This run uses the IHP SG13G2 PDK with a modified .lib file. The gates' delay, capacitance and power values were changed, so the results differ from those of the original IHP SG13G2. The other PDK files (.lef, .gds, wire RC) are unchanged.

File: src/rtl/multicycle_ctrl_v2_if.sv
// Control/status bundle between the multicycle MIPS controller and its datapath.
// master = controller side, slave = datapath side.
interface multicycle_ctrl_v2_if #(
    parameter int unsigned OP_W = 6
);
    // Datapath status into the controller
    logic [OP_W-1:0] opcode;
    logic            zero;
    logic            mem_ready;

    // Control strobes out of the controller
    logic            alusrcA;
    logic [1:0]      alusrcB;
    logic [1:0]      aluop;
    logic            memread;
    logic            memwrite;
    logic            IorD;
    logic            IR_write;
    logic            regwrite;
    logic [1:0]      regdst;
    logic [1:0]      memtoreg;
    logic [1:0]      pcsrc;
    logic            pc_en;
    logic            illegal;
    logic            busy;
    logic [3:0]      state;

    modport master (
        input  opcode, zero, mem_ready,
        output alusrcA, alusrcB, aluop, memread, memwrite, IorD, IR_write,
               regwrite, regdst, memtoreg, pcsrc, pc_en, illegal, busy, state
    );

    modport slave (
        output opcode, zero, mem_ready,
        input  alusrcA, alusrcB, aluop, memread, memwrite, IorD, IR_write,
               regwrite, regdst, memtoreg, pcsrc, pc_en, illegal, busy, state
    );
endinterface

File: src/rtl/multicycle_ctrl_v2.sv
// Multicycle MIPS control unit for a shared-memory datapath. Moore FSM with
// registered outputs; only the fetch-completion strobes (IR_write, PC write)
// and the branch PC enable are combined with live inputs.
module multicycle_ctrl_v2 #(
    parameter int unsigned OP_W          = 6,
    parameter bit          MEM_HANDSHAKE = 1'b1,
    parameter int unsigned MEM_LAT       = 1,
    parameter bit          ENABLE_JAL    = 1'b1
) (
    input logic                  clk,
    input logic                  reset,
    multicycle_ctrl_v2_if.master bus
);

    typedef enum logic [3:0] {
        S_RESET    = 4'd0,
        S_FETCH    = 4'd1,
        S_DECODE   = 4'd2,
        S_MEMADR   = 4'd3,
        S_MEMRD    = 4'd4,
        S_MEMWB    = 4'd5,
        S_MEMWR    = 4'd6,
        S_RTYPE_EX = 4'd7,
        S_RTYPE_WB = 4'd8,
        S_ADDI_EX  = 4'd9,
        S_ADDI_WB  = 4'd10,
        S_BEQ      = 4'd11,
        S_BNE      = 4'd12,
        S_JUMP     = 4'd13,
        S_JAL      = 4'd14,
        S_ILLEGAL  = 4'd15
    } state_e;

    localparam logic [OP_W-1:0] OP_RTYPE = OP_W'(6'b000000);
    localparam logic [OP_W-1:0] OP_LW    = OP_W'(6'b100011);
    localparam logic [OP_W-1:0] OP_SW    = OP_W'(6'b101011);
    localparam logic [OP_W-1:0] OP_BEQ   = OP_W'(6'b000100);
    localparam logic [OP_W-1:0] OP_BNE   = OP_W'(6'b000101);
    localparam logic [OP_W-1:0] OP_ADDI  = OP_W'(6'b001000);
    localparam logic [OP_W-1:0] OP_J     = OP_W'(6'b000010);
    localparam logic [OP_W-1:0] OP_JAL   = OP_W'(6'b000011);

    // A latency of 0 is meaningless; treat it as single-cycle
    localparam int unsigned      LAT      = (MEM_LAT < 1) ? 1 : MEM_LAT;
    localparam int unsigned      CNT_W    = (LAT > 1) ? $clog2(LAT) : 1;
    localparam logic [CNT_W-1:0] CNT_LAST = CNT_W'(LAT - 1);

    state_e           state_q, state_d;
    logic [CNT_W-1:0] wait_cnt;
    logic             mem_rdy;
    logic             pc_write;

    logic             alusrcA_q;
    logic [1:0]       alusrcB_q;
    logic [1:0]       aluop_q;
    logic             memread_q;
    logic             memwrite_q;
    logic             iord_q;
    logic             regwrite_q;
    logic [1:0]       regdst_q;
    logic [1:0]       memtoreg_q;
    logic [1:0]       pcsrc_q;
    logic             illegal_q;
    logic             busy_q;
    logic             fetch_q;
    logic             pc_write_q;
    logic             pc_write_cond_q;
    logic             branch_ne_q;

    // Fixed-latency mode: the counter restarts on every state change, so each
    // memory state sees exactly LAT cycles before completing
    assign mem_rdy = MEM_HANDSHAKE ? bus.mem_ready : (wait_cnt == CNT_LAST);

    // Next-state selection from current state, opcode and memory completion
    always_comb begin
        state_d = state_q;
        case (state_q)
            S_RESET:  state_d = S_FETCH;
            S_FETCH:  if (mem_rdy) state_d = S_DECODE;
            S_DECODE: begin
                case (bus.opcode)
                    OP_RTYPE:     state_d = S_RTYPE_EX;
                    OP_LW, OP_SW: state_d = S_MEMADR;
                    OP_BEQ:       state_d = S_BEQ;
                    OP_BNE:       state_d = S_BNE;
                    OP_ADDI:      state_d = S_ADDI_EX;
                    OP_J:         state_d = S_JUMP;
                    OP_JAL:       state_d = ENABLE_JAL ? S_JAL : S_ILLEGAL;
                    default:      state_d = S_ILLEGAL;
                endcase
            end
            S_MEMADR:   state_d = (bus.opcode == OP_SW) ? S_MEMWR : S_MEMRD;
            S_MEMRD:    if (mem_rdy) state_d = S_MEMWB;
            S_MEMWR:    if (mem_rdy) state_d = S_FETCH;
            S_RTYPE_EX: state_d = S_RTYPE_WB;
            S_ADDI_EX:  state_d = S_ADDI_WB;
            S_MEMWB, S_RTYPE_WB, S_ADDI_WB, S_BEQ, S_BNE, S_JUMP, S_JAL, S_ILLEGAL:
                        state_d = S_FETCH;
            default:    state_d = S_FETCH;
        endcase
    end

    // State, wait counter and Moore outputs decoded from the state being entered
    always_ff @(posedge clk or negedge reset) begin
        if (!reset) begin
            state_q         <= S_RESET;
            wait_cnt        <= '0;
            alusrcA_q       <= 1'b0;
            alusrcB_q       <= 2'b00;
            aluop_q         <= 2'b00;
            memread_q       <= 1'b0;
            memwrite_q      <= 1'b0;
            iord_q          <= 1'b0;
            regwrite_q      <= 1'b0;
            regdst_q        <= 2'b00;
            memtoreg_q      <= 2'b00;
            pcsrc_q         <= 2'b00;
            illegal_q       <= 1'b0;
            busy_q          <= 1'b0;
            fetch_q         <= 1'b0;
            pc_write_q      <= 1'b0;
            pc_write_cond_q <= 1'b0;
            branch_ne_q     <= 1'b0;
        end else begin
            state_q         <= state_d;
            wait_cnt        <= (state_d != state_q) ? '0 : wait_cnt + CNT_W'(1);
            alusrcA_q       <= 1'b0;
            alusrcB_q       <= 2'b00;
            aluop_q         <= 2'b00;
            memread_q       <= 1'b0;
            memwrite_q      <= 1'b0;
            iord_q          <= 1'b0;
            regwrite_q      <= 1'b0;
            regdst_q        <= 2'b00;
            memtoreg_q      <= 2'b00;
            pcsrc_q         <= 2'b00;
            illegal_q       <= 1'b0;
            busy_q          <= (state_d != S_RESET);
            fetch_q         <= 1'b0;
            pc_write_q      <= 1'b0;
            pc_write_cond_q <= 1'b0;
            branch_ne_q     <= 1'b0;
            case (state_d)
                S_FETCH: begin
                    memread_q <= 1'b1;
                    alusrcB_q <= 2'b01;
                    fetch_q   <= 1'b1;
                end
                S_DECODE: alusrcB_q <= 2'b11;
                S_MEMADR, S_ADDI_EX: begin
                    alusrcA_q <= 1'b1;
                    alusrcB_q <= 2'b10;
                end
                S_MEMRD: begin
                    memread_q <= 1'b1;
                    iord_q    <= 1'b1;
                end
                S_MEMWB: begin
                    regwrite_q <= 1'b1;
                    memtoreg_q <= 2'b01;
                end
                S_MEMWR: begin
                    memwrite_q <= 1'b1;
                    iord_q     <= 1'b1;
                end
                S_RTYPE_EX: begin
                    alusrcA_q <= 1'b1;
                    aluop_q   <= 2'b10;
                end
                S_RTYPE_WB: begin
                    regwrite_q <= 1'b1;
                    regdst_q   <= 2'b01;
                end
                S_ADDI_WB: regwrite_q <= 1'b1;
                S_BEQ, S_BNE: begin
                    alusrcA_q       <= 1'b1;
                    aluop_q         <= 2'b01;
                    pcsrc_q         <= 2'b01;
                    pc_write_cond_q <= 1'b1;
                    branch_ne_q     <= (state_d == S_BNE);
                end
                S_JUMP: begin
                    pc_write_q <= 1'b1;
                    pcsrc_q    <= 2'b10;
                end
                // PC already holds PC+4, which is the link value for $31
                S_JAL: begin
                    pc_write_q <= 1'b1;
                    pcsrc_q    <= 2'b10;
                    regwrite_q <= 1'b1;
                    regdst_q   <= 2'b10;
                    memtoreg_q <= 2'b10;
                end
                S_ILLEGAL: illegal_q <= 1'b1;
                default: ;
            endcase
        end
    end

    // Fetch completes only when memory answers, so IR/PC loads wait on mem_rdy
    assign pc_write     = pc_write_q | (fetch_q & mem_rdy);
    assign bus.IR_write = fetch_q & mem_rdy;
    assign bus.pc_en    = pc_write | (pc_write_cond_q & (bus.zero ^ branch_ne_q));

    assign bus.alusrcA  = alusrcA_q;
    assign bus.alusrcB  = alusrcB_q;
    assign bus.aluop    = aluop_q;
    assign bus.memread  = memread_q;
    assign bus.memwrite = memwrite_q;
    assign bus.IorD     = iord_q;
    assign bus.regwrite = regwrite_q;
    assign bus.regdst   = regdst_q;
    assign bus.memtoreg = memtoreg_q;
    assign bus.pcsrc    = pcsrc_q;
    assign bus.illegal  = illegal_q;
    assign bus.busy     = busy_q;
    assign bus.state    = state_q;

endmodule
File: src/flat_wrapper.sv
// flat-port wrapper written by rule: the top's interface ports become plain ports
module multicycle_ctrl_v2_flat 
#(
    parameter int unsigned OP_W          = 6,
    parameter bit          MEM_HANDSHAKE = 1'b1,
    parameter int unsigned MEM_LAT       = 1,
    parameter bit          ENABLE_JAL    = 1'b1
)
  (clk, reset, bus_opcode, bus_zero, bus_mem_ready, bus_alusrcA, bus_alusrcB, bus_aluop, bus_memread, bus_memwrite, bus_IorD, bus_IR_write, bus_regwrite, bus_regdst, bus_memtoreg, bus_pcsrc, bus_pc_en, bus_illegal, bus_busy, bus_state);
  multicycle_ctrl_v2_if #(.OP_W(OP_W)) bus_i ();
  input logic clk;
  input logic reset;
  input wire logic [$bits(bus_i.opcode)-1:0] bus_opcode;
  input wire logic [$bits(bus_i.zero)-1:0] bus_zero;
  input wire logic [$bits(bus_i.mem_ready)-1:0] bus_mem_ready;
  output wire logic [$bits(bus_i.alusrcA)-1:0] bus_alusrcA;
  output wire logic [$bits(bus_i.alusrcB)-1:0] bus_alusrcB;
  output wire logic [$bits(bus_i.aluop)-1:0] bus_aluop;
  output wire logic [$bits(bus_i.memread)-1:0] bus_memread;
  output wire logic [$bits(bus_i.memwrite)-1:0] bus_memwrite;
  output wire logic [$bits(bus_i.IorD)-1:0] bus_IorD;
  output wire logic [$bits(bus_i.IR_write)-1:0] bus_IR_write;
  output wire logic [$bits(bus_i.regwrite)-1:0] bus_regwrite;
  output wire logic [$bits(bus_i.regdst)-1:0] bus_regdst;
  output wire logic [$bits(bus_i.memtoreg)-1:0] bus_memtoreg;
  output wire logic [$bits(bus_i.pcsrc)-1:0] bus_pcsrc;
  output wire logic [$bits(bus_i.pc_en)-1:0] bus_pc_en;
  output wire logic [$bits(bus_i.illegal)-1:0] bus_illegal;
  output wire logic [$bits(bus_i.busy)-1:0] bus_busy;
  output wire logic [$bits(bus_i.state)-1:0] bus_state;
  assign bus_i.opcode = bus_opcode;
  assign bus_i.zero = bus_zero;
  assign bus_i.mem_ready = bus_mem_ready;
  assign bus_alusrcA = bus_i.alusrcA;
  assign bus_alusrcB = bus_i.alusrcB;
  assign bus_aluop = bus_i.aluop;
  assign bus_memread = bus_i.memread;
  assign bus_memwrite = bus_i.memwrite;
  assign bus_IorD = bus_i.IorD;
  assign bus_IR_write = bus_i.IR_write;
  assign bus_regwrite = bus_i.regwrite;
  assign bus_regdst = bus_i.regdst;
  assign bus_memtoreg = bus_i.memtoreg;
  assign bus_pcsrc = bus_i.pcsrc;
  assign bus_pc_en = bus_i.pc_en;
  assign bus_illegal = bus_i.illegal;
  assign bus_busy = bus_i.busy;
  assign bus_state = bus_i.state;
  multicycle_ctrl_v2 #(.OP_W(OP_W), .MEM_HANDSHAKE(MEM_HANDSHAKE), .MEM_LAT(MEM_LAT), .ENABLE_JAL(ENABLE_JAL)) u_core (.clk(clk), .reset(reset), .bus(bus_i));
endmodule
File: config.mk
export PLATFORM = ihp-sg13g2
export DESIGN_NAME = multicycle_ctrl_v2_flat
export DESIGN_NICKNAME = d
export VERILOG_FILES = /design/src/rtl/multicycle_ctrl_v2_if.sv /design/src/rtl/multicycle_ctrl_v2.sv /design/src/flat_wrapper.sv
export SDC_FILE = /design/constraint.sdc
export NUM_CORES = 1
export LEC_CHECK = 0
export ABC_AREA = 1
export ABC_CLOCK_PERIOD_IN_PS = 1500
export BUFFER_PORTS_ARGS = -buffer_cell sg13g2_buf_2
export CORE_AREA = 20 20 99 102
export CTS_CLUSTER_DIAMETER = 100
export DETAILED_ROUTE_END_ITERATION = 12
export DIE_AREA = 0 0 119 122
export LIB_FILES = /design/modified/sg13g2_stdcell_typ_1p20V_25C.lib
export MAX_ROUTING_LAYER = Metal4
export PLACE_DENSITY = 0.65
export SYNTH_ARGS = -nofsm -noshare
export SYNTH_HDL_FRONTEND = slang
export SYNTH_SLANG_ARGS = --single-unit
File: constraint.sdc
create_clock -name clk -period 1.5 [get_ports clk]
set_input_delay 0.3 -clock clk [delete_from_list [all_inputs] [get_ports clk]]
set_output_delay 0.3 -clock clk [all_outputs]
set_load 0.1 [all_outputs]
File: ihp-sg13g2_excerpts/config.mk
# Excerpt of ihp-sg13g2/config.mk
# The design's config.mk overrides what is set with ?=.
export DONT_USE_CELLS += \
sg13g2_lgcp_1 \
sg13g2_sighold \
sg13g2_slgcp_1 \
sg13g2_dfrbp_2
export MIN_ROUTING_LAYER    ?= Metal2
export MAX_ROUTING_LAYER    ?= Metal5
File: ihp-sg13g2_excerpts/tech.lef
# Excerpt of ihp-sg13g2/lef/sg13g2_tech.lef
LAYER Metal1
  TYPE ROUTING ;
  DIRECTION HORIZONTAL ;
  PITCH 0.42 ;
  WIDTH 0.16 ;
END Metal1
LAYER Metal2
  TYPE ROUTING ;
  DIRECTION VERTICAL ;
  PITCH 0.48 ;
  WIDTH 0.20 ;
END Metal2
LAYER Metal3
  TYPE ROUTING ;
  DIRECTION HORIZONTAL ;
  PITCH 0.42 ;
  WIDTH 0.20 ;
END Metal3
LAYER Metal4
  TYPE ROUTING ;
  DIRECTION VERTICAL ;
  PITCH 0.48 ;
  WIDTH 0.20 ;
END Metal4
LAYER Metal5
  TYPE ROUTING ;
  DIRECTION HORIZONTAL ;
  PITCH 0.42 ;
  WIDTH 0.20 ;
END Metal5
# Excerpt of ihp-sg13g2/lef/sg13g2_stdcell.lef
SITE CoreSite
  CLASS CORE ;
  SIZE 0.48 BY 3.78 ;
END CoreSite
File: ihp-sg13g2_excerpts/setRC.tcl
# Excerpt of ihp-sg13g2/setRC.tcl
# Resistance in kohm and capacitance in pF, per um of wire. Final timing uses extracted values instead.
set_layer_rc -layer Metal2 -resistance 2.53519E-03 -capacitance 1.69121E-04
set_layer_rc -layer Metal3 -resistance 1.54329E-03 -capacitance 1.82832E-04
set_layer_rc -layer Metal4 -resistance 6.31424E-04 -capacitance 1.66454E-04
set_layer_rc -layer Metal5 -resistance 6.84051E-04 -capacitance 8.57431E-05
set_wire_rc -signal -resistance 2.07259E-03 -capacitance 1.73072E-04
set_wire_rc -clock -resistance 2.48603E-03 -capacitance 1.44812E-04
File: ihp-sg13g2_excerpts/modified/cells.lib
/* modified .lib: these are not the original PDK's values */
/* An excerpt, not the whole library; the values are the modified ones that the flow read. It holds,
   for a selection of cell families, the type with the most instances after synthesis of the first
   run. Some cells of the worst setup path after layout of the first run are included. Delay tables
   are given for some arcs of that path, cut to the rows and columns near its slews and loads.
   Further tables are examples, with their first few index points only. Other cells, attributes and
   tables are omitted. */
/* /design/modified/sg13g2_stdcell_typ_1p20V_25C.lib (modified) */
library (sg13g2_stdcell_typ_1p20V_25C) {
  delay_model : table_lookup;
  capacitive_load_unit (1,pf);
  leakage_power_unit : "1pW";
  time_unit : "1ns";
  voltage_unit : "1V";
  nom_voltage : 1.2;
  power_lut_template (POWER_7x7ds1) {
    variable_1 : input_transition_time;
    variable_2 : total_output_net_capacitance;
  }
  lu_table_template (TIMING_DELAY_7x7ds1) {
    variable_1 : input_net_transition;
    variable_2 : total_output_net_capacitance;
  }
  power_lut_template (passive_POWER_7x1ds1) {
    variable_1 : input_transition_time;
  }
  cell (sg13g2_a21oi_1) {
    area : 9.072;
    cell_leakage_power : 143.096;
    pin (Y) {
      direction : "output";
      function : "!((A1*A2)+B1)";
      timing () {
        related_pin : "A1";
        timing_sense : negative_unate;
        timing_type : combinational;
        cell_rise (TIMING_DELAY_7x7ds1) {
          index_1 ("0.0186, 0.0966");
          index_2 ("0.001, 0.0234, 0.039");
          values ( \
            "0.0511321, 0.194786, 0.292922", \
            "0.0791861, 0.230167, 0.328765" \
          );
        }
      }
    }
    pin (A1) {
      direction : "input";
      capacitance : 0.00277281;
    }
    pin (A2) {
      direction : "input";
      capacitance : 0.00280553;
    }
    pin (B1) {
      direction : "input";
      capacitance : 0.00264803;
    }
  }
  cell (sg13g2_and2_1) {
    area : 9.072;
    cell_leakage_power : 177.517;
    pin (X) {
      direction : "output";
      function : "(A*B)";
      timing () {
        related_pin : "A";
        timing_sense : positive_unate;
        timing_type : combinational;
        cell_rise (TIMING_DELAY_7x7ds1) {
          index_1 ("0.0186, 0.0966, 0.174");
          index_2 ("0.001, 0.0234");
          values ( \
            "0.0656345, 0.133731", \
            "0.0975023, 0.166563", \
            "0.118415, 0.188293" \
          );
        }
      }
    }
    pin (A) {
      direction : "input";
      capacitance : 0.00211032;
    }
    pin (B) {
      direction : "input";
      capacitance : 0.00210498;
    }
  }
  cell (sg13g2_buf_1) {
    area : 7.2576;
    cell_leakage_power : 199.674;
    pin (X) {
      direction : "output";
      function : "A";
      timing () {
        related_pin : "A";
        timing_sense : positive_unate;
        timing_type : combinational;
        cell_rise (TIMING_DELAY_7x7ds1) {
          index_1 ("0.0186, 0.0966, 0.174");
          index_2 ("0.001, 0.0234, 0.039");
          values ( \
            "0.0457248, 0.10609, 0.14618", \
            "0.0763364, 0.13729, 0.177445", \
            "0.095485, 0.157117, 0.197196" \
          );
        }
      }
    }
    pin (A) {
      direction : "input";
      capacitance : 0.00185598;
    }
  }
  cell (sg13g2_dfrbpq_1) {
    area : 48.9888;
    cell_leakage_power : 1169.08;
    pin (Q) {
      direction : "output";
      function : "IQ";
    }
    pin (CLK) {
      direction : "input";
      capacitance : 0.00232653;
      internal_power () {
        rise_power (passive_POWER_7x1ds1) {
          index_1 ("0.0186, 0.0966, 0.174");
          values ( \
            "0.0165702, 0.0159907, 0.0160303" \
          );
        }
      }
    }
    pin (D) {
      direction : "input";
      capacitance : 0.00119248;
    }
    pin (RESET_B) {
      direction : "input";
      capacitance : 0.00427279;
    }
    ff (IQ,IQN) {
      clear : "RESET_B'";
      clocked_on : "CLK";
      next_state : "D";
    }
  }
  cell (sg13g2_dfrbpq_2) {
    area : 50.8032;
    pin (Q) {
      direction : "output";
      function : "IQ";
      timing () {
        related_pin : "CLK";
        timing_sense : non_unate;
        timing_type : rising_edge;
        cell_rise (TIMING_DELAY_7x7ds1) {
          index_1 ("0.0186, 0.0966, 0.174");
          index_2 ("0.001, 0.0468");
          values ( \
            "0.219397, 0.313411", \
            "0.268587, 0.362588", \
            "0.302237, 0.396217" \
          );
        }
      }
    }
    pin (CLK) {
      direction : "input";
      capacitance : 0.00233441;
    }
    pin (D) {
      direction : "input";
      capacitance : 0.00119556;
    }
    pin (RESET_B) {
      direction : "input";
      capacitance : 0.0043098;
    }
    ff (IQ,IQN) {
      clear : "RESET_B'";
      clocked_on : "CLK";
      next_state : "D";
    }
  }
  cell (sg13g2_inv_1) {
    area : 5.4432;
    cell_leakage_power : 66.7834;
    pin (Y) {
      direction : "output";
      function : "!(A)";
      internal_power () {
        related_pin : "A";
        rise_power (POWER_7x7ds1) {
          index_1 ("0.0186, 0.0966");
          index_2 ("0.001, 0.0234");
          values ( \
            "0.00165502, 0.00212826", \
            "0.00165453, 0.00186483" \
          );
        }
      }
    }
    pin (A) {
      direction : "input";
      capacitance : 0.00306817;
    }
  }
  cell (sg13g2_inv_2) {
    area : 7.2576;
    pin (Y) {
      direction : "output";
      function : "!(A)";
      timing () {
        related_pin : "A";
        timing_sense : negative_unate;
        timing_type : combinational;
        cell_fall (TIMING_DELAY_7x7ds1) {
          index_1 ("0.0186, 0.0966, 0.174");
          index_2 ("0.001, 0.0468");
          values ( \
            "0.018341, 0.0759669", \
            "0.0362712, 0.124284", \
            "0.0455399, 0.160261" \
          );
        }
      }
    }
    pin (A) {
      direction : "input";
      capacitance : 0.00607212;
    }
  }
  cell (sg13g2_nand2_1) {
    area : 7.2576;
    cell_leakage_power : 113.744;
    pin (Y) {
      direction : "output";
      function : "!(A*B)";
      internal_power () {
        related_pin : "B";
        rise_power (POWER_7x7ds1) {
          index_1 ("0.0186, 0.0966");
          index_2 ("0.001, 0.0234, 0.039");
          values ( \
            "0.00270459, 0.00290915, 0.00287493", \
            "0.00249308, 0.00272041, 0.00272762" \
          );
        }
      }
    }
    pin (A) {
      direction : "input";
      capacitance : 0.00291479;
    }
    pin (B) {
      direction : "input";
      capacitance : 0.0030079;
    }
  }
  cell (sg13g2_nand2_2) {
    area : 10.8864;
    pin (Y) {
      direction : "output";
      function : "!(A*B)";
      timing () {
        related_pin : "A";
        timing_sense : negative_unate;
        timing_type : combinational;
        cell_fall (TIMING_DELAY_7x7ds1) {
          index_1 ("0.0186, 0.0966, 0.174");
          index_2 ("0.001, 0.0468");
          values ( \
            "0.0313677, 0.14519", \
            "0.0549905, 0.19197", \
            "0.0683191, 0.232603" \
          );
        }
      }
    }
    pin (A) {
      direction : "input";
      capacitance : 0.00564754;
    }
    pin (B) {
      direction : "input";
      capacitance : 0.00577026;
    }
  }
  cell (sg13g2_nor2_2) {
    area : 10.8864;
    cell_leakage_power : 199.033;
    pin (Y) {
      direction : "output";
      function : "!(A+B)";
    }
    pin (A) {
      direction : "input";
      capacitance : 0.00696398;
    }
    pin (B) {
      direction : "input";
      capacitance : 0.00672518;
    }
  }
  cell (sg13g2_nor3_2) {
    area : 16.3296;
    pin (Y) {
      direction : "output";
      function : "!(A+B+C)";
      timing () {
        related_pin : "A";
        timing_sense : negative_unate;
        timing_type : combinational;
        cell_rise (TIMING_DELAY_7x7ds1) {
          index_1 ("0.0186, 0.0966, 0.174, 0.3294");
          index_2 ("0.001, 0.0468, 0.078");
          values ( \
            "0.0914647, 0.359612, 0.539496", \
            "0.124306, 0.395451, 0.575986", \
            "0.143805, 0.423926, 0.604514", \
            "0.168378, 0.475272, 0.6588" \
          );
        }
      }
    }
    pin (A) {
      direction : "input";
      capacitance : 0.00691163;
    }
    pin (B) {
      direction : "input";
      capacitance : 0.00690216;
    }
    pin (C) {
      direction : "input";
      capacitance : 0.00668622;
    }
  }
  cell (sg13g2_o21ai_1) {
    area : 9.072;
    cell_leakage_power : 253.28;
    pin (Y) {
      direction : "output";
      function : "!((A1+A2)*B1)";
      timing () {
        related_pin : "A1";
        timing_sense : negative_unate;
        timing_type : combinational;
        cell_rise (TIMING_DELAY_7x7ds1) {
          index_1 ("0.0186, 0.0966, 0.174");
          index_2 ("0.001, 0.0234");
          values ( \
            "0.117641, 0.393584", \
            "0.167813, 0.450616", \
            "0.200436, 0.499426" \
          );
        }
      }
    }
    pin (A1) {
      direction : "input";
      capacitance : 0.00279839;
    }
    pin (A2) {
      direction : "input";
      capacitance : 0.0027727;
    }
    pin (B1) {
      direction : "input";
      capacitance : 0.00266399;
    }
  }
  cell (sg13g2_or3_1) {
    area : 12.7008;
    cell_leakage_power : 190.2;
    pin (X) {
      direction : "output";
      function : "(A+B+C)";
      timing () {
        related_pin : "A";
        timing_sense : positive_unate;
        timing_type : combinational;
        cell_rise (TIMING_DELAY_7x7ds1) {
          index_1 ("0.0186, 0.0966, 0.174");
          index_2 ("0.001, 0.0234, 0.039");
          values ( \
            "0.0626197, 0.128231, 0.17063", \
            "0.102279, 0.168273, 0.210633", \
            "0.129242, 0.196295, 0.238618" \
          );
        }
      }
    }
    pin (A) {
      direction : "input";
      capacitance : 0.00212727;
    }
    pin (B) {
      direction : "input";
      capacitance : 0.00207266;
    }
    pin (C) {
      direction : "input";
      capacitance : 0.00197053;
    }
  }
  cell (sg13g2_tiehi) {
    area : 7.2576;
    cell_leakage_power : 87.0991;
    pin (L_HI) {
      direction : "output";
      function : "1";
    }
  }
}
Results with the modified .lib:
After elaboration in Yosys (flattened, before gate mapping)
Index checks and enable logic that the tools add are counted.
{"block": "classes", "n_reduce_logical": 12, "mux": 21, "eq_ne": 37, "bitwise": 5}
{"op": "4-bit equality test (second input constant)", "n": 16}
{"op": "4-bit by 3-bit equality test with 1-bit output (second input constant)", "n": 8}
{"op": "4-bit one-hot mux with 8 select lines", "n": 1}
{"op": "4-bit one-hot mux with 7 select lines", "n": 1}
{"op": "4-bit by 2-bit equality test with 1-bit output (second input constant)", "n": 4}
{"op": "2-bit one-hot mux with 2 select lines", "n": 4}
{"op": "6-bit by 2-bit equality test with 1-bit output (second input constant)", "n": 2}
{"op": "6-bit by 3-bit equality test with 1-bit output (second input constant)", "n": 2}
{"op": "6-bit equality test (second input constant)", "n": 2}
{"op": "4-bit 2-to-1 mux", "n": 3}
{"op": "2-bit OR reduction", "n": 6}
{"op": "1-bit 2-to-1 mux", "n": 10}
{"op": "9-bit OR reduction", "n": 1}
{"op": "4-bit by 1-bit equality test with 1-bit output (second input constant)", "n": 2}
{"op": "6-bit by 4-bit equality test with 1-bit output (second input constant)", "n": 1}
{"op": "6-bit logical NOT", "n": 1}
{"op": "2-bit one-hot mux with 3 select lines", "n": 1}
{"op": "5-bit OR reduction", "n": 1}
{"op": "4-bit logical NOT", "n": 1}
{"op": "4-bit nonzero test", "n": 1}
{"op": "4-bit OR reduction", "n": 1}
{"op": "1-bit bitwise AND", "n": 2}
{"op": "2-bit 2-to-1 mux", "n": 1}
{"op": "1-bit OR", "n": 2}
{"op": "1-bit bitwise XOR", "n": 1}
{"block": "word_totals", "word_cells": 92, "ff_bits": 25}

Logic depth before layout (Yosys ltp)
Gate-level depths: netlist of the first run.
{"block": "depth", "depth_word": 7, "mapped_depth": 14}

Least setup slack after synthesis of the first run
Ideal clock, no wire load.
{"block": "synth_timing", "kind": "register to register", "start": "register u_core.state_q[2] (netlist: u_core.bus.state[2])", "end": "register u_core.alusrcA_q (netlist: u_core.bus.alusrcA)", "synth_period_minus_slack_ps": 1816, "setup_ps": 158, "t_arrival_ps": 1657, "path_stages_with_launch": 12, "slack_ps": -316, "path_cell_list": "dfrbpq_1 > nand2_2 > inv_2 > nand2b_2 > nand2b_2 > nand2_2 > nor2_2 > nor2_2 > a21oi_2 > nand2_1 > nor2b_2 > nand2_2"}
{"block": "synth_between", "elab_chain_cells": 6, "elab_cells_between_ends": 28}
{"item": "from (decl)", "line": "multicycle_ctrl_v2.sv:48", "text": "state_e state_q, state_d;"}
{"item": "from (signal assigned)", "line": "multicycle_ctrl_v2.sv:125", "text": "state_q <= state_d;"}
{"item": "4-bit by 3-bit equality test with 1-bit output (tied with other cells)", "line": "multicycle_ctrl_v2.sv:77", "text": "case (state_q)"}
{"item": "9-bit OR reduction (no source line)"}
{"item": "4-bit one-hot mux with 8 select lines *", "line": "multicycle_ctrl_v2.sv:77"}
{"item": "4-bit by 2-bit equality test with 1-bit output (tied with other cells)", "line": "multicycle_ctrl_v2.sv:143", "text": "case (state_d)"}
{"item": "5-bit OR reduction (no source line) *"}
{"item": "1-bit 2-to-1 mux *", "line": "multicycle_ctrl_v2.sv:143"}
{"item": "to (signal assigned)", "line": "multicycle_ctrl_v2.sv:108", "text": "alusrcA_q <= 1'b0;"}
{"item": "to (signal assigned)", "line": "multicycle_ctrl_v2.sv:151", "text": "alusrcA_q <= 1'b1;"}
{"item": "to (signal assigned)", "line": "multicycle_ctrl_v2.sv:167", "text": "alusrcA_q <= 1'b1;"}
{"item": "to (decl)", "line": "multicycle_ctrl_v2.sv:53", "text": "logic alusrcA_q;"}
Every way passes the cells marked *; elsewhere a longest branch is shown, timed or not.

Final worst setup path of the first run
{"block": "layout_timing", "start": "register u_core.state_q[3] (netlist: u_core.bus.state[3])", "end": "register u_core.alusrcB_q[0] (netlist: u_core.bus.alusrcB[0])"}
{"block": "layout_between", "elab_chain_cells": 6, "elab_cells_between_ends": 27}
{"item": "4-bit by 3-bit equality test with 1-bit output (tied with other cells)", "line": "multicycle_ctrl_v2.sv:77"}
{"item": "9-bit OR reduction (no source line)"}
{"item": "4-bit one-hot mux with 8 select lines *", "line": "multicycle_ctrl_v2.sv:77"}
{"item": "4-bit by 2-bit equality test with 1-bit output / 4-bit equality test (equally long branches)", "line": "multicycle_ctrl_v2.sv:143"}
{"item": "2-bit OR reduction", "line": "multicycle_ctrl_v2.sv:143"}
{"item": "2-bit one-hot mux with 3 select lines *", "line": "multicycle_ctrl_v2.sv:143"}
{"item": "to (signal assigned)", "line": "multicycle_ctrl_v2.sv:146", "text": "alusrcB_q <= 2'b01;"}
{"item": "to (signal assigned)", "line": "multicycle_ctrl_v2.sv:149", "text": "S_DECODE: alusrcB_q <= 2'b11;"}
{"item": "to (signal assigned)", "line": "multicycle_ctrl_v2.sv:152", "text": "alusrcB_q <= 2'b10;"}
{"item": "to (decl)", "line": "multicycle_ctrl_v2.sv:54", "text": "logic [1:0] alusrcB_q;"}
Marks and branches as above.

Cells and area after synthesis of the first run, for the excerpt's cell types
{"cell_type": "nand2_1", "n": 29, "total_area_um2": 210.5}
{"cell_type": "dfrbpq_1", "n": 21, "total_area_um2": 1028.8}
{"cell_type": "inv_1", "n": 21, "total_area_um2": 114.3}
{"cell_type": "nand2_2", "n": 10, "total_area_um2": 108.9}
{"cell_type": "nor2_2", "n": 8, "total_area_um2": 87.1}
{"cell_type": "a21oi_1", "n": 7, "total_area_um2": 63.5}
{"cell_type": "buf_1", "n": 4, "total_area_um2": 29.0}
{"cell_type": "inv_2", "n": 4, "total_area_um2": 29.0}
{"cell_type": "and2_1", "n": 2, "total_area_um2": 18.1}
{"cell_type": "nor3_2", "n": 1, "total_area_um2": 16.3}
{"cell_type": "or3_1", "n": 1, "total_area_um2": 12.7}
{"cell_type": "o21ai_1", "n": 1, "total_area_um2": 9.1}
{"cell_type": "tiehi", "n": 1, "total_area_um2": 7.3}
{"cell_type": "types not in the excerpt (12)", "n": 37, "total_area_um2": 370.1}
{"cell_type": "all cells", "n": 147, "total_area_um2": 2104.7}

Cell delays on the worst setup path of the routed design of the first run
Loads are pin plus wire capacitance. Wire resistance can move a delay away from a plain table lookup.
{"block": "layout_path_start", "kind": "register to register", "launch_clk_at_ns": 0.1623}
{"cell_type": "dfrbpq_2", "arc": "CLK->Q", "edge_in_out": "rise->rise", "input_wire_delay_ns": 0.0000, "input_transition_ns": 0.0346, "load_cap_pF": 0.0349, "arc_delay_ns": 0.2986}
{"cell_type": "inv_4", "arc": "A->Y", "edge_in_out": "rise->fall", "input_wire_delay_ns": 0.0007, "input_transition_ns": 0.1065, "load_cap_pF": 0.0128, "arc_delay_ns": 0.0470}
{"cell_type": "nand2_2", "arc": "B->Y", "edge_in_out": "fall->rise", "input_wire_delay_ns": 0.0000, "input_transition_ns": 0.0313, "load_cap_pF": 0.0178, "arc_delay_ns": 0.0608}
{"cell_type": "inv_2", "arc": "A->Y", "edge_in_out": "rise->fall", "input_wire_delay_ns": 0.0001, "input_transition_ns": 0.0599, "load_cap_pF": 0.0140, "arc_delay_ns": 0.0486}
{"cell_type": "nand2b_2", "arc": "B->Y", "edge_in_out": "fall->rise", "input_wire_delay_ns": 0.0002, "input_transition_ns": 0.0354, "load_cap_pF": 0.0071, "arc_delay_ns": 0.0381}
{"cell_type": "nand2b_2", "arc": "A_N->Y", "edge_in_out": "rise->rise", "input_wire_delay_ns": 0.0000, "input_transition_ns": 0.0397, "load_cap_pF": 0.0098, "arc_delay_ns": 0.1035}
{"cell_type": "nand2_2", "arc": "A->Y", "edge_in_out": "rise->fall", "input_wire_delay_ns": 0.0001, "input_transition_ns": 0.0423, "load_cap_pF": 0.0147, "arc_delay_ns": 0.0747}
{"cell_type": "nor2b_2", "arc": "A->Y", "edge_in_out": "fall->rise", "input_wire_delay_ns": 0.0001, "input_transition_ns": 0.0646, "load_cap_pF": 0.0185, "arc_delay_ns": 0.1287}
{"cell_type": "nand3_1", "arc": "C->Y", "edge_in_out": "rise->fall", "input_wire_delay_ns": 0.0003, "input_transition_ns": 0.1264, "load_cap_pF": 0.0125, "arc_delay_ns": 0.1848}
{"cell_type": "nor3_2", "arc": "A->Y", "edge_in_out": "fall->rise", "input_wire_delay_ns": 0.0002, "input_transition_ns": 0.1440, "load_cap_pF": 0.0133, "arc_delay_ns": 0.2103}
{"cell_type": "nand2b_1", "arc": "A_N->Y", "edge_in_out": "rise->rise", "input_wire_delay_ns": 0.0002, "input_transition_ns": 0.1575, "load_cap_pF": 0.0031, "arc_delay_ns": 0.1224}
{"block": "layout_capture", "t_arrival_ns": 1.4817, "required_time_ns": 1.5062, "slack_ns": 0.0245}

Results with the modified .lib:
==> metrics.md, run 1 <==
| Metric | Value |
|---|---|
| Status | `completed` |
| Cell breakdown of the critical path | `inv_4 > nand2_2 > inv_2 > nand2b_2 > nand2b_2 > nand2_2 > nor2b_2 > nand3_1 > nor3_2 > nand2b_1` |
| Clock share of power | `9.5%` |
| Post-synthesis register bit count | `21` |
| DRC | `0` |
| Pwr Density | `1250 nW/um2` |
| Max-fanout violation count | `0` |
| DR vias/cell | `roughly 4.8` |
| Leak | `328 nW` |
| Psw | `1.19 mW` |
| Cell-internal power | `2.27 mW` |
| Synth cell types | `25` |
| Initial DRC Count | `58` |
| Slew headroom | `91.9%` |
| Worst-Margin Slew | `roughly 0.20 ns` |
| Unrepaired setup endpoints after global routing | `yes` |
| Fmax | `0.678 GHz` |
| Sw Share | `34.3%` |
| Final period util | `98.4%` |
| CTS Hold Bufs | `0` |
| Routed Wire Length | `4050 um` |
| Area Growth Syn to Fin | `31.4%` |
| Die Ht | `between 100 and 150 um` |
| Metal2 GRT Util | `between 10% and 20%` |
| Layout net count | `~220` |
| Chip width | `119 um` |
| Clock tree buffer depth | `2` |
| Largest net degree at the start of global routing | `9` |
| Comb pwr share | `around 46%` |
| Tmin final | `1.48 ns` |
| GR Util All Layers | `5.66%` |
| Crit path largest cell delay | `0.30 ns` |
| Worst min path class | `input pin to flip-flop` |
| Setup crit start kind | `flip-flop` |
| Worst Clk Skew | `0.000411 ns` |
| Final ANT Viol Nets | `0` |
| Num CTS Buffers | `5` |
| Row count | `20` |
| Final Hold Vio Count | `0` |
| Metal3 Usage GRT | `5.79%` |
| Worst-path fanout max | `5` |
| Grt ovf | `0` |
| Clock insertion delay at the later pin of the skew report | `around 0.16 ns` |
| Avg Cell Area, Syn | `around 14 um2` |
| # Taps | `0` |
| Multi-input logic area | `942 um2` |
| Final setup fails | `0` |
| Ys Warns | `1` |
| Vias in the first global route | `1088` |
| Layout cell share with drive strength beyond 1 | `44.6%` |
| CP max stage cell | `dfrbpq_2` |
| Final Util | `between 40% and 50%` |
| Core Footprint | `5950 um2` |
| RePlAce Congestion | `0.597` |
| Cells after Synth | `147` |
| Critical Path Sink Type | `flip-flop` |
| CTS tree | `built` |
| Routing usage on Metal4 | `0%` |
| Gr busiest metal | `Metal2` |
| Hold slack | `0.380 ns` |
| Max IR drop VDD | `between 5 and 6 mV` |
| Flop2flop setup slack | `0.02 ns` |
| IO Port Bufs | `32` |
| Vias | `1032` |
| Worst R2R Path Depth | `10` |
| CTS root buf | `buf_4` |
| DPL Wire Length | `~3300 um` |
| Diodes inserted | `0` |
| CP endpoint | `u_core.bus.alusrcB[0]$_DFF_PN0_` |
| Global-route wire length before repair | `6540 um` |
| WL/cell | `19.0 um` |
| Die Footprint | `14500 um2` |
| CP startpoint | `u_core.bus.state[3]$_DFF_PN0_` |
| H-tree depth | `2` |
| Crit Path Class | `flip-flop to flip-flop` |
| Critical Path AT | `around 1.5 ns` |
| Sink Count | `21` |
| Tot Pwr | `roughly 3.5 mW` |
| Count of final max-slew check failures | `0` |
| Post-place setup slack | `-0.0430 ns` |
| Initial antenna violation count | `0` |
| Sequential share of power | `approximately 45%` |
| # fillers | `372` |
| IO Count | `33` |
| Reg2reg start | `u_core.bus.state[3]$_DFF_PN0_` |
| Initial Util | `35.4%` |
| Main flop type after synthesis | `dfrbpq_1` |
| Initial DRT Pass Iterations | `4` |
| Worst setup margin | `0.0245 ns` |
| Register Area | `1040 um2` |
| R2R Path End | `u_core.bus.alusrcB[0]$_DFF_PN0_` |
| Critical Path RT | `about 1.5 ns` |
| Mapped Nets | `157` |
| Post-synthesis sequential area ratio | `48.9%` |
| Cell Area, Synth | `2100 um2` |
| Setup tns final | `0 ns` |
| Clock slew seen by the registers of the worst setup and hold paths | `~0.030 ns` |
| Max-cap violations | `0` |
[worst min-delay path by stage]
stage	start	to	depth (start not counted)
after detailed placement	u_core.bus.state[2]$_DFF_PN0_	u_core.bus.regdst[0]$_DFF_PN0_	2
after global placement	u_core.bus.state[2]$_DFF_PN0_	u_core.bus.regdst[0]$_DFF_PN0_	2
after CTS	bus_mem_ready	u_core.bus.alusrcB[0]$_DFF_PN0_	3
after global routing	reset	u_core.bus.busy$_DFF_PN0_	1
final	bus_mem_ready	u_core.bus.alusrcB[1]$_DFF_PN0_	3
after floorplan	reset	u_core.branch_ne_q$_DFF_PN0_	0
[layer usage]
| metal | wire (um) | vias up | part of all wire, % |
|---|---|---|---|
| Metal5 | 0 | - | 0 |
| Metal3 | 1560 | 14 | 38 |
| Metal2 | 2440 | 426 | 60 |
| Metal4 | 58 | 0 | 1.4 |
| Metal1 | - | 592 | - |
[sequential cells by signal, indices dropped and copies added (netlist names), 2 cells and up]
signal / flops
u_core.bus.aluop: 2
u_core.bus.alusrcB: 2
u_core.bus.regdst: 2
u_core.bus.state: 4
[metrics by stage]
step           cells  instance area [um2]
5_1_grt          213                 2770
3_3_place_gp     189                 2490
3_5_place_dp     189                 2490
2_1_floorplan    147                 2120
4_1_cts          197                 2590
6_report         213                 2770
[cells in the final DEF (no fill, tap or decap), drive strengths merged]
cell type / Yosys / routed
buf: 4 / 70
nand2: 39 / 39
inv: 27 / 27
dfrbpq: 21 / 21
nor2: 14 / 14
nand3: 10 / 10
a21oi: 9 / 9
nand2b: 8 / 8
nand4: 3 / 3
nor2b: 3 / 3
nor3: 2 / 2
and2: 2 / 2
a21o: 1 / 1
nand3b: 1 / 1
o21ai: 1 / 1
or3: 1 / 1
tiehi: 1 / 1
[logic make-up after synthesis]
kind of cell	count (synthesis)	synth area share, %
other cells	1	0.345
compound gates	11	5.43
simple gates	83	36.1
flops	21	48.9
buf+inv	31	9.22
[worst max-delay path: cells and delay by family, from the launching register on]
kind / cells / cell delay, ns
simple gates: 8 / 0.91
flops: 1 / 0.30
buf+inv: 2 / 0.10
[power groups by stage]
stage | clock network [mW] | logic, mW | registers (mW)
detailed placement | 0 | 1.45 | 1.56
CTS | 0.336 | 1.46 | 1.55
global placement | 0 | 1.44 | 1.56
finish | 0.328 | 1.58 | 1.55
global route | 0.358 | 1.68 | 1.56
floorplan | 0 | 0.706 | 1.96
[repair_timing]
action	4_1_cts	5_1_grt
setup buffers	0	17
setup endpoints to repair	1	12
resized for setup	1	16
pin swaps	0	14
[area by class of cell]
class	count	share of cell area, %
flip-flops and latches	21	37.5
multi-input cells	94	34.1
repair buffers	62	18.5
inverters	27	6.10
clock buffers	8	3.61
tie cells	1	0.262
[cell usage after synthesis, types with 2 or more instances]
cell type / instances / share of area [%]
a21oi_1: 7 / 3.0
a21oi_2: 2 / 1.4
and2_1: 2 / 0.86
buf_1: 4 / 1.4
dfrbpq_1: 21 / 49
inv_1: 21 / 5.4
inv_2: 4 / 1.4
inv_4: 2 / 1.0
nand2_1: 29 / 10
nand2_2: 10 / 5.2
nand2b_1: 6 / 2.6
nand2b_2: 2 / 1.4
nand3_1: 10 / 4.3
nand4_1: 3 / 1.6
nor2_1: 6 / 2.1
nor2_2: 8 / 4.1
nor2b_2: 2 / 1.2
No activity file was read; power rests on OpenSTA's default activity.
==> run 2, diff against run 1 <==
Settings changed: CORE_AREA 20 20 99 102 to 20 20 103 98, DIE_AREA 0 0 119 122 to 0 0 123 118, SETUP_SLACK_MARGIN set to 0.2.
Results with the modified .lib:
==> run 2 against run 1 <==
Cell count up 3.8%. Routed wire length up 0.81%. Critical path depth up 3. Highest routed layer unchanged. Critical path type unchanged.
==> metrics.md, run 2 (synthesized netlist as in run 1, its figures left out) <==
| Metric | Value |
|---|---|
| Worst Clk Skew | `0.00448 ns (+0.00406 ns)` |
| Most frequent cells in the layout | `buf_2, buf_1, nand2_1` |
| Final setup fails | `0 (unchanged)` |
| Clock insertion delay at the later pin of the skew report | `0.16 ns (about the same)` |
| H-tree depth | `2 (unchanged)` |
| Post-DP Area | `2510 um2 (+1.0%)` |
| DPL Wire Length | `3250 um (-0.43%)` |
| DRC | `0 (unchanged)` |
| Num CTS Buffers | `5 (unchanged)` |
| Clock share of power | `9.5% (about the same)` |
| Critical Path AT | `1.45 ns (-0.03 ns)` |
| Hold slack | `0.350 ns (-0.0306 ns)` |
| CTS Hold Bufs | `0 (unchanged)` |
| Leak | `320 nW (-2.4%)` |
| Slew headroom | `91.9% (about the same)` |
| Crit Path Class | `flip-flop to flip-flop` |
| Initial antenna violation count | `0 (unchanged)` |
| Die Ht | `118 um (-3.3%)` |
| IO Port Bufs | `32 (unchanged)` |
| WL/cell | `18.5 um (-2.8%)` |
| CTS tree | `built` |
| # fillers | `368 (-1.1%)` |
| Final Hold Vio Count | `0 (unchanged)` |
| Worst-path fanout max | `5 (unchanged)` |
| Layout net count | `230 (+3.6%)` |
| Core Footprint | `5930 um2 (-0.37%)` |
| Vias | `1097 (+6.3%)` |
| Tmin final | `1.43 ns (-0.0482 ns)` |
| Setup tns final | `0 ns (unchanged)` |
| Design Area, Final | `2810 um2 (+1.4%)` |
| Psw | `1.17 mW (-1.3%)` |
| CTS root buf | `buf_4` |
| Clock tree buffer depth | `2 (unchanged)` |
| Critical Path RT | `1.52 ns (about the same)` |
| Final period util | `95.2% (-3.2 points)` |
| Max-fanout violation count | `0 (unchanged)` |
| Grt ovf | `0 (unchanged)` |
| Status | `completed` |
| Count of final max-slew check failures | `0 (unchanged)` |
| Sink Count | `21 (unchanged)` |
| RePlAce Congestion | `0.637 (+6.8%)` |
| Tot Pwr | `3.48 mW (+0.69%)` |
| Diodes inserted | `0 (unchanged)` |
| Initial Util | `35.5% (+0.13 points)` |
| Worst min path class | `input pin to async pin` |
| # Taps | `0 (unchanged)` |
| Sequential share of power | `44.4% (-0.5 points)` |
| Setup crit start kind | `flip-flop` |
| Max-cap violations | `0 (unchanged)` |
| Chip width | `123 um (+3.4%)` |
| Cell-internal power | `2.31 mW (+1.7%)` |
| Post-place setup slack | `-0.0114 ns (+0.0316 ns)` |
| Row count | `19 (-5.0%)` |
| Fmax | `0.701 GHz (+3.4%)` |
| Sw Share | `33.6% (-0.68 points)` |
| Critical Path Sink Type | `flip-flop` |
| Pwr Density | `1240 nW/um2 (-0.75%)` |
| Vias in the first global route | `1129 (+3.8%)` |
| Largest net degree at the start of global routing | `9 (unchanged)` |
| Max IR drop VDD | `9.85 mV (+77%)` |
| Comb pwr share | `46.1% (+0.5 points)` |
| DR vias/cell | `4.96 (+2.5%)` |
| Routed Wire Length | `4080 um (+0.81%)` |
| Max reg flops | `4 (unchanged)` |
| Commonest non-fill, non-tap cell in the layout | `buf_2` |
| Initial DRT Pass Iterations | `4 (unchanged)` |
| Initial DRC Count | `31 (-47%)` |
| IO Count | `33 (unchanged)` |
| GR Util All Layers | `5.75% (+0.088 points)` |
| Worst setup margin | `0.0727 ns (+0.0482 ns)` |
| Layout cell share with drive strength beyond 1 | `41.6% (-3.0 points)` |
| Final ANT Viol Nets | `0 (unchanged)` |
| Area Growth Syn to Fin | `33.3%` |
| Die Footprint | `14500 um2 (about the same)` |
| Worst-Margin Slew | `0.202 ns (+0.000313 ns)` |
| Clock slew seen by the registers of the worst setup and hold paths | `0.04 ns (about the same)` |
| Global-route wire length before repair | `6760 um (+3.4%)` |
| Unrepaired setup endpoints after global routing | `yes` |
[run 2: path summary, 6_finish.rpt]
kind | cells after the start | slack [ns] | end | start
worst min-delay path | 1 | 0.35 | u_core.bus.alusrcB[0]$_DFF_PN0_ | reset
worst max register to register | 13 | 0.07 | u_core.bus.alusrcA$_DFF_PN0_ | u_core.bus.state[3]$_DFF_PN0_
worst min register to register | 3 | 0.51 | u_core.bus.regdst[0]$_DFF_PN0_ | u_core.bus.state[2]$_DFF_PN0_
max in group asynchronous | 2 | 0.90 | u_core.bus.aluop[1]$_DFF_PN0_ | reset
min in group clk | 3 | 0.37 | u_core.bus.alusrcB[1]$_DFF_PN0_ | bus_mem_ready
worst max-delay path | 13 | 0.07 | u_core.bus.alusrcA$_DFF_PN0_ | u_core.bus.state[3]$_DFF_PN0_
[run 2: metrics by stage]
step           cells  util (%)
2_1_floorplan    147         -
4_1_cts          213      45.8
3_5_place_dp     192      42.4
3_3_place_gp     192      42.4
5_1_grt          221      47.3
6_report         221      47.3
[run 2: cell type report]
| class | count | area [um2] | share of cell area [%] |
|---|---|---|---|
| flip-flops and latches | 21 | 1040 | 36.9 |
| multi-input cells | 94 | 922 | 32.9 |
| tie cells | 1 | 7.26 | 0.259 |
| repair buffers | 70 | 570 | 20.3 |
| inverters | 27 | 171 | 6.08 |
| clock buffers | 8 | 99.8 | 3.56 |
[run 2: timing repair]
item | CTS | global route
setup buffers | 13 | 8
gates cloned | 0 | 0
pin swaps | 11 | 11
resized for setup | 3 | 9
endpoints found under the setup margin | 12 | 13
[run 2: critical path: stages (launching register included)]
cell      delay (ns)
dfrbpq_2        0.28
inv_4           0.04
nand2_2         0.08
inv_2           0.06
nand2b_2        0.06
nand2b_2        0.14
nand2_2         0.06
nor2_2          0.05
nor2_2          0.15
buf_1           0.10
nand3_1         0.12
nand2_2         0.07
nor2b_2         0.05
nand2_2         0.03
[run 2: routing by layer]
metal   part of all wire (%)  track usage [%]  wire length (um)
Metal2                    57             10.8              2320
Metal3                    41             6.29              1680
Metal4                   2.2                0                89
Metal5                     0                -                 0
[run 2: power by group through the flow]
| stage | logic, mW | registers (mW) | clock network (mW) |
|---|---|---|---|
| 3_3_place_gp | 1.44 | 1.56 | 0 |
| 6_report | 1.60 | 1.55 | 0.331 |
| 3_5_place_dp | 1.44 | 1.56 | 0 |
| 5_1_grt | 1.72 | 1.55 | 0.361 |
| 4_1_cts | 1.53 | 1.55 | 0.338 |
| 2_1_floorplan | 0.709 | 1.96 | 0 |
==> run 3, diff against run 2 <==
Settings changed: CELL_PAD_IN_SITES_DETAIL_PLACEMENT set to 0, CELL_PAD_IN_SITES_GLOBAL_PLACEMENT set to 1, PLACE_DENSITY 0.65 to 0.79.
Results with the modified .lib:
==> run 3 against run 2 <==
The run now ends with setup timing unresolved. First-iteration DRC count grew to 4.2 times the previous value. Routed wire length grew 23%. Critical endpoint is now u_core.bus.regdst[0]$_DFF_PN0_. Highest routed layer unchanged. Sequential share of layout area down 2.7 points. Combinational power grew 12%. Via count rose by 11%. Critical path depth grew 4. Register-to-register slack worse by 0.09 ns. Clock skew shrank 0.0014 ns. Fmax fell by 6.2%.
==> metrics.md, run 3 (synthesized netlist as in run 1, its figures left out) <==
| Metric | Value |
|---|---|
| Status | `finished with violations` |
| Failing checks | `setup timing` |
| DR WL Metal3 | `1690 um (+0.95%)` |
| Vias | `1221 (+11%)` |
| Core Footprint | `5930 um2 (unchanged)` |
| Multi-input logic area | `914 um2 (-0.79%)` |
| Crit Path Class | `flip-flop to flip-flop` |
| Critical Path RT | `1.52 ns (about the same)` |
| Chip width | `123 um (unchanged)` |
| Layout net count | `256 (+11%)` |
| Post-place setup slack | `-0.108 ns (-0.0962 ns)` |
| Clock tree buffer depth | `2 (unchanged)` |
| IO Port Bufs | `32 (unchanged)` |
| Unrepaired setup endpoints after global routing | `yes` |
| Final setup fails | `5 (+5)` |
| # fillers | `364 (-1.1%)` |
| DR vias/cell | `4.94 (-0.41%)` |
| Diodes inserted | `0 (unchanged)` |
| Max-cap violations | `0 (unchanged)` |
| Worst setup margin | `-0.0214 ns (-0.0941 ns)` |
| # Taps | `0 (unchanged)` |
| Initial Util | `35.5% (unchanged)` |
| Register Area | `1040 um2 (unchanged)` |
| Max IR drop VDD | `7.78 mV (-21%)` |
| Worst-path fanout max | `2 (-3)` |
| CP max stage cell | `dfrbpq_2` |
| Most frequent CP cell | `buf_1` |
| Most frequent cells in the layout | `buf_1, buf_2, nand2_1` |
| Non-Filler Instances | `247 (+12%)` |
| RePlAce Congestion | `0.636 (-0.27%)` |
| Row count | `19 (unchanged)` |
| CTS root buf | `buf_4` |
| Delay-heaviest family, CP | `buffers and inverters` |
| DRC | `0 (unchanged)` |
| Critical Path AT | `1.54 ns (+0.09 ns)` |
| DPL Wire Length | `3400 um (+4.4%)` |
| Initial DRT Pass Iterations | `4 (unchanged)` |
| Initial DRC Count | `129 (+320%)` |
| WL/cell | `20.4 um (+10%)` |
| Worst-Margin Slew | `0.204 ns (+0.00167 ns)` |
| Tot Pwr | `3.68 mW (+5.6%)` |
| Cell breakdown of the critical path | `buf_2 > nand2_2 > nor2_2 > buf_1 > buf_1 > buf_2 > buf_8 > buf_1 > buf_1 > buf_1 > buf_1 > buf_2 > buf_1 > buf_1 > buf_1 > buf_1 > buf_1` |
| Clock slew seen by the registers of the worst setup and hold paths | `0.04 ns (about the same)` |
| Final ANT Viol Nets | `0 (unchanged)` |
| Die Ht | `118 um (unchanged)` |
| H-tree depth | `2 (unchanged)` |
| Sink Count | `21 (unchanged)` |
| Largest net degree at the start of global routing | `9 (unchanged)` |
| Pwr Density | `1220 nW/um2 (-2.0%)` |
| Grt ovf | `0 (unchanged)` |
| IO Count | `33 (unchanged)` |
| Initial antenna violation count | `0 (unchanged)` |
| Critical Path Sink Type | `flip-flop` |
| Num CTS Buffers | `5 (unchanged)` |
| Count of final max-slew check failures | `0 (unchanged)` |
| Buf+Inv Stages, Crit Path | `15 (+12)` |
| Worst Clk Skew | `0.00303 ns (-0.00145 ns)` |
| Fmax | `0.657 GHz (-6.2%)` |
| Tmin final | `1.52 ns (+0.0941 ns)` |
| Clock insertion delay at the later pin of the skew report | `0.16 ns (about the same)` |
| Leak | `307 nW (-4.1%)` |
| Area Growth Syn to Fin | `43.6%` |
| Crit path largest cell delay | `0.27 ns (about the same)` |
| Placed cell count | `188 (-2.1%)` |
| CTS tree | `built` |
| Setup crit start kind | `flip-flop` |
| Max-fanout violation count | `0 (unchanged)` |
| Vias in the first global route | `1153 (+2.1%)` |
| Final period util | `101% (+6.3 points)` |
| Global-route wire length before repair | `7960 um (+18%)` |
| Highest routed layer | `Metal4` |
| Slew headroom | `91.9% (about the same)` |
| WL Metal4 | `166 um (+87%)` |
| Final Hold Vio Count | `0 (unchanged)` |
| Final Util | `51.0% (+3.7 points)` |
| Layout cell share with drive strength beyond 1 | `41.3% (-0.33 points)` |
| GR Util All Layers | `6.73% (+0.98 points)` |
| Worst min path class | `input pin to async pin` |
| Routed Wire Length | `5040 um (+23%)` |
| Max reg flops | `4 (unchanged)` |
| Die Footprint | `14500 um2 (unchanged)` |
| Flop2flop setup slack | `-0.02 ns (-0.09 ns)` |
| WL Metal2 | `3180 um (+37%)` |
| Commonest non-fill, non-tap cell in the layout | `buf_1` |
## run 3: worst paths after layout
check,from,end,cells after the start
max,u_core.bus.state[1]$_DFF_PN0_,u_core.bus.regdst[0]$_DFF_PN0_,17
min,reset,u_core.bus.busy$_DFF_PN0_,1
max reg2reg,u_core.bus.state[1]$_DFF_PN0_,u_core.bus.regdst[0]$_DFF_PN0_,17
min reg2reg,u_core.bus.state[1]$_DFF_PN0_,u_core.bus.memtoreg[0]$_DFF_PN0_,5
max in group asynchronous,reset,u_core.bus.alusrcB[0]$_DFF_PN0_,3
min in group clk,bus_mem_ready,u_core.bus.alusrcB[1]$_DFF_PN0_,3
## run 3: worst register-to-register path: cells and delay by family, from the launching register on
kind,cells,stage delay (ns)
buffers and inverters,15,0.92
DFF,1,0.27
and+or+nand+nor,2,0.18
## run 3: where the power goes
part | switching (mW) | internal (mW) | total [mW]
registers | 0.0560 | 1.49 | 1.55
logic | 1.09 | 0.697 | 1.79
clock network | 0.112 | 0.225 | 0.337
total | 1.26 | 2.41 | 3.68
## run 3: per-layer routing
layer / track usage [%] / vias up
Metal1: - / 662
Metal2: 14.7 / 526
Metal4: 0 / 0
Metal3: 5.81 / 33
Metal5: - / -
## run 3: cell type report
| class | count | share of cell area, % |
|---|---|---|
| Sequential cell | 21 | 34.3 |
| Timing Repair Buffer | 96 | 26.2 |
| Clock buffer | 8 | 3.30 |
| Multi-Input combinational cell | 94 | 30.3 |
| Inverter | 27 | 5.70 |
| Tie cell | 1 | 0.240 |
## run 3: timing repair
action | CTS | global route
resized for setup | 6 | 13
pin swaps | 12 | 10
hold buffers | 0 | 0
setup endpoints to repair | 13 | 15
setup buffers | 36 | 15
hold endpoints to repair | 0 | 0
## run 3: metrics by stage
stage / hold slack (ns) / area [um2] / TNS (ns)
after CTS: 0.327 / 2870 / 0
after global routing: 0.321 / 3020 / -0.996
after detailed placement: 0.429 / 2480 / -0.480
after floorplan: 0.427 / 2130 / -0.123
after global placement: 0.429 / 2480 / -0.111
final: 0.331 / 3020 / -0.0640
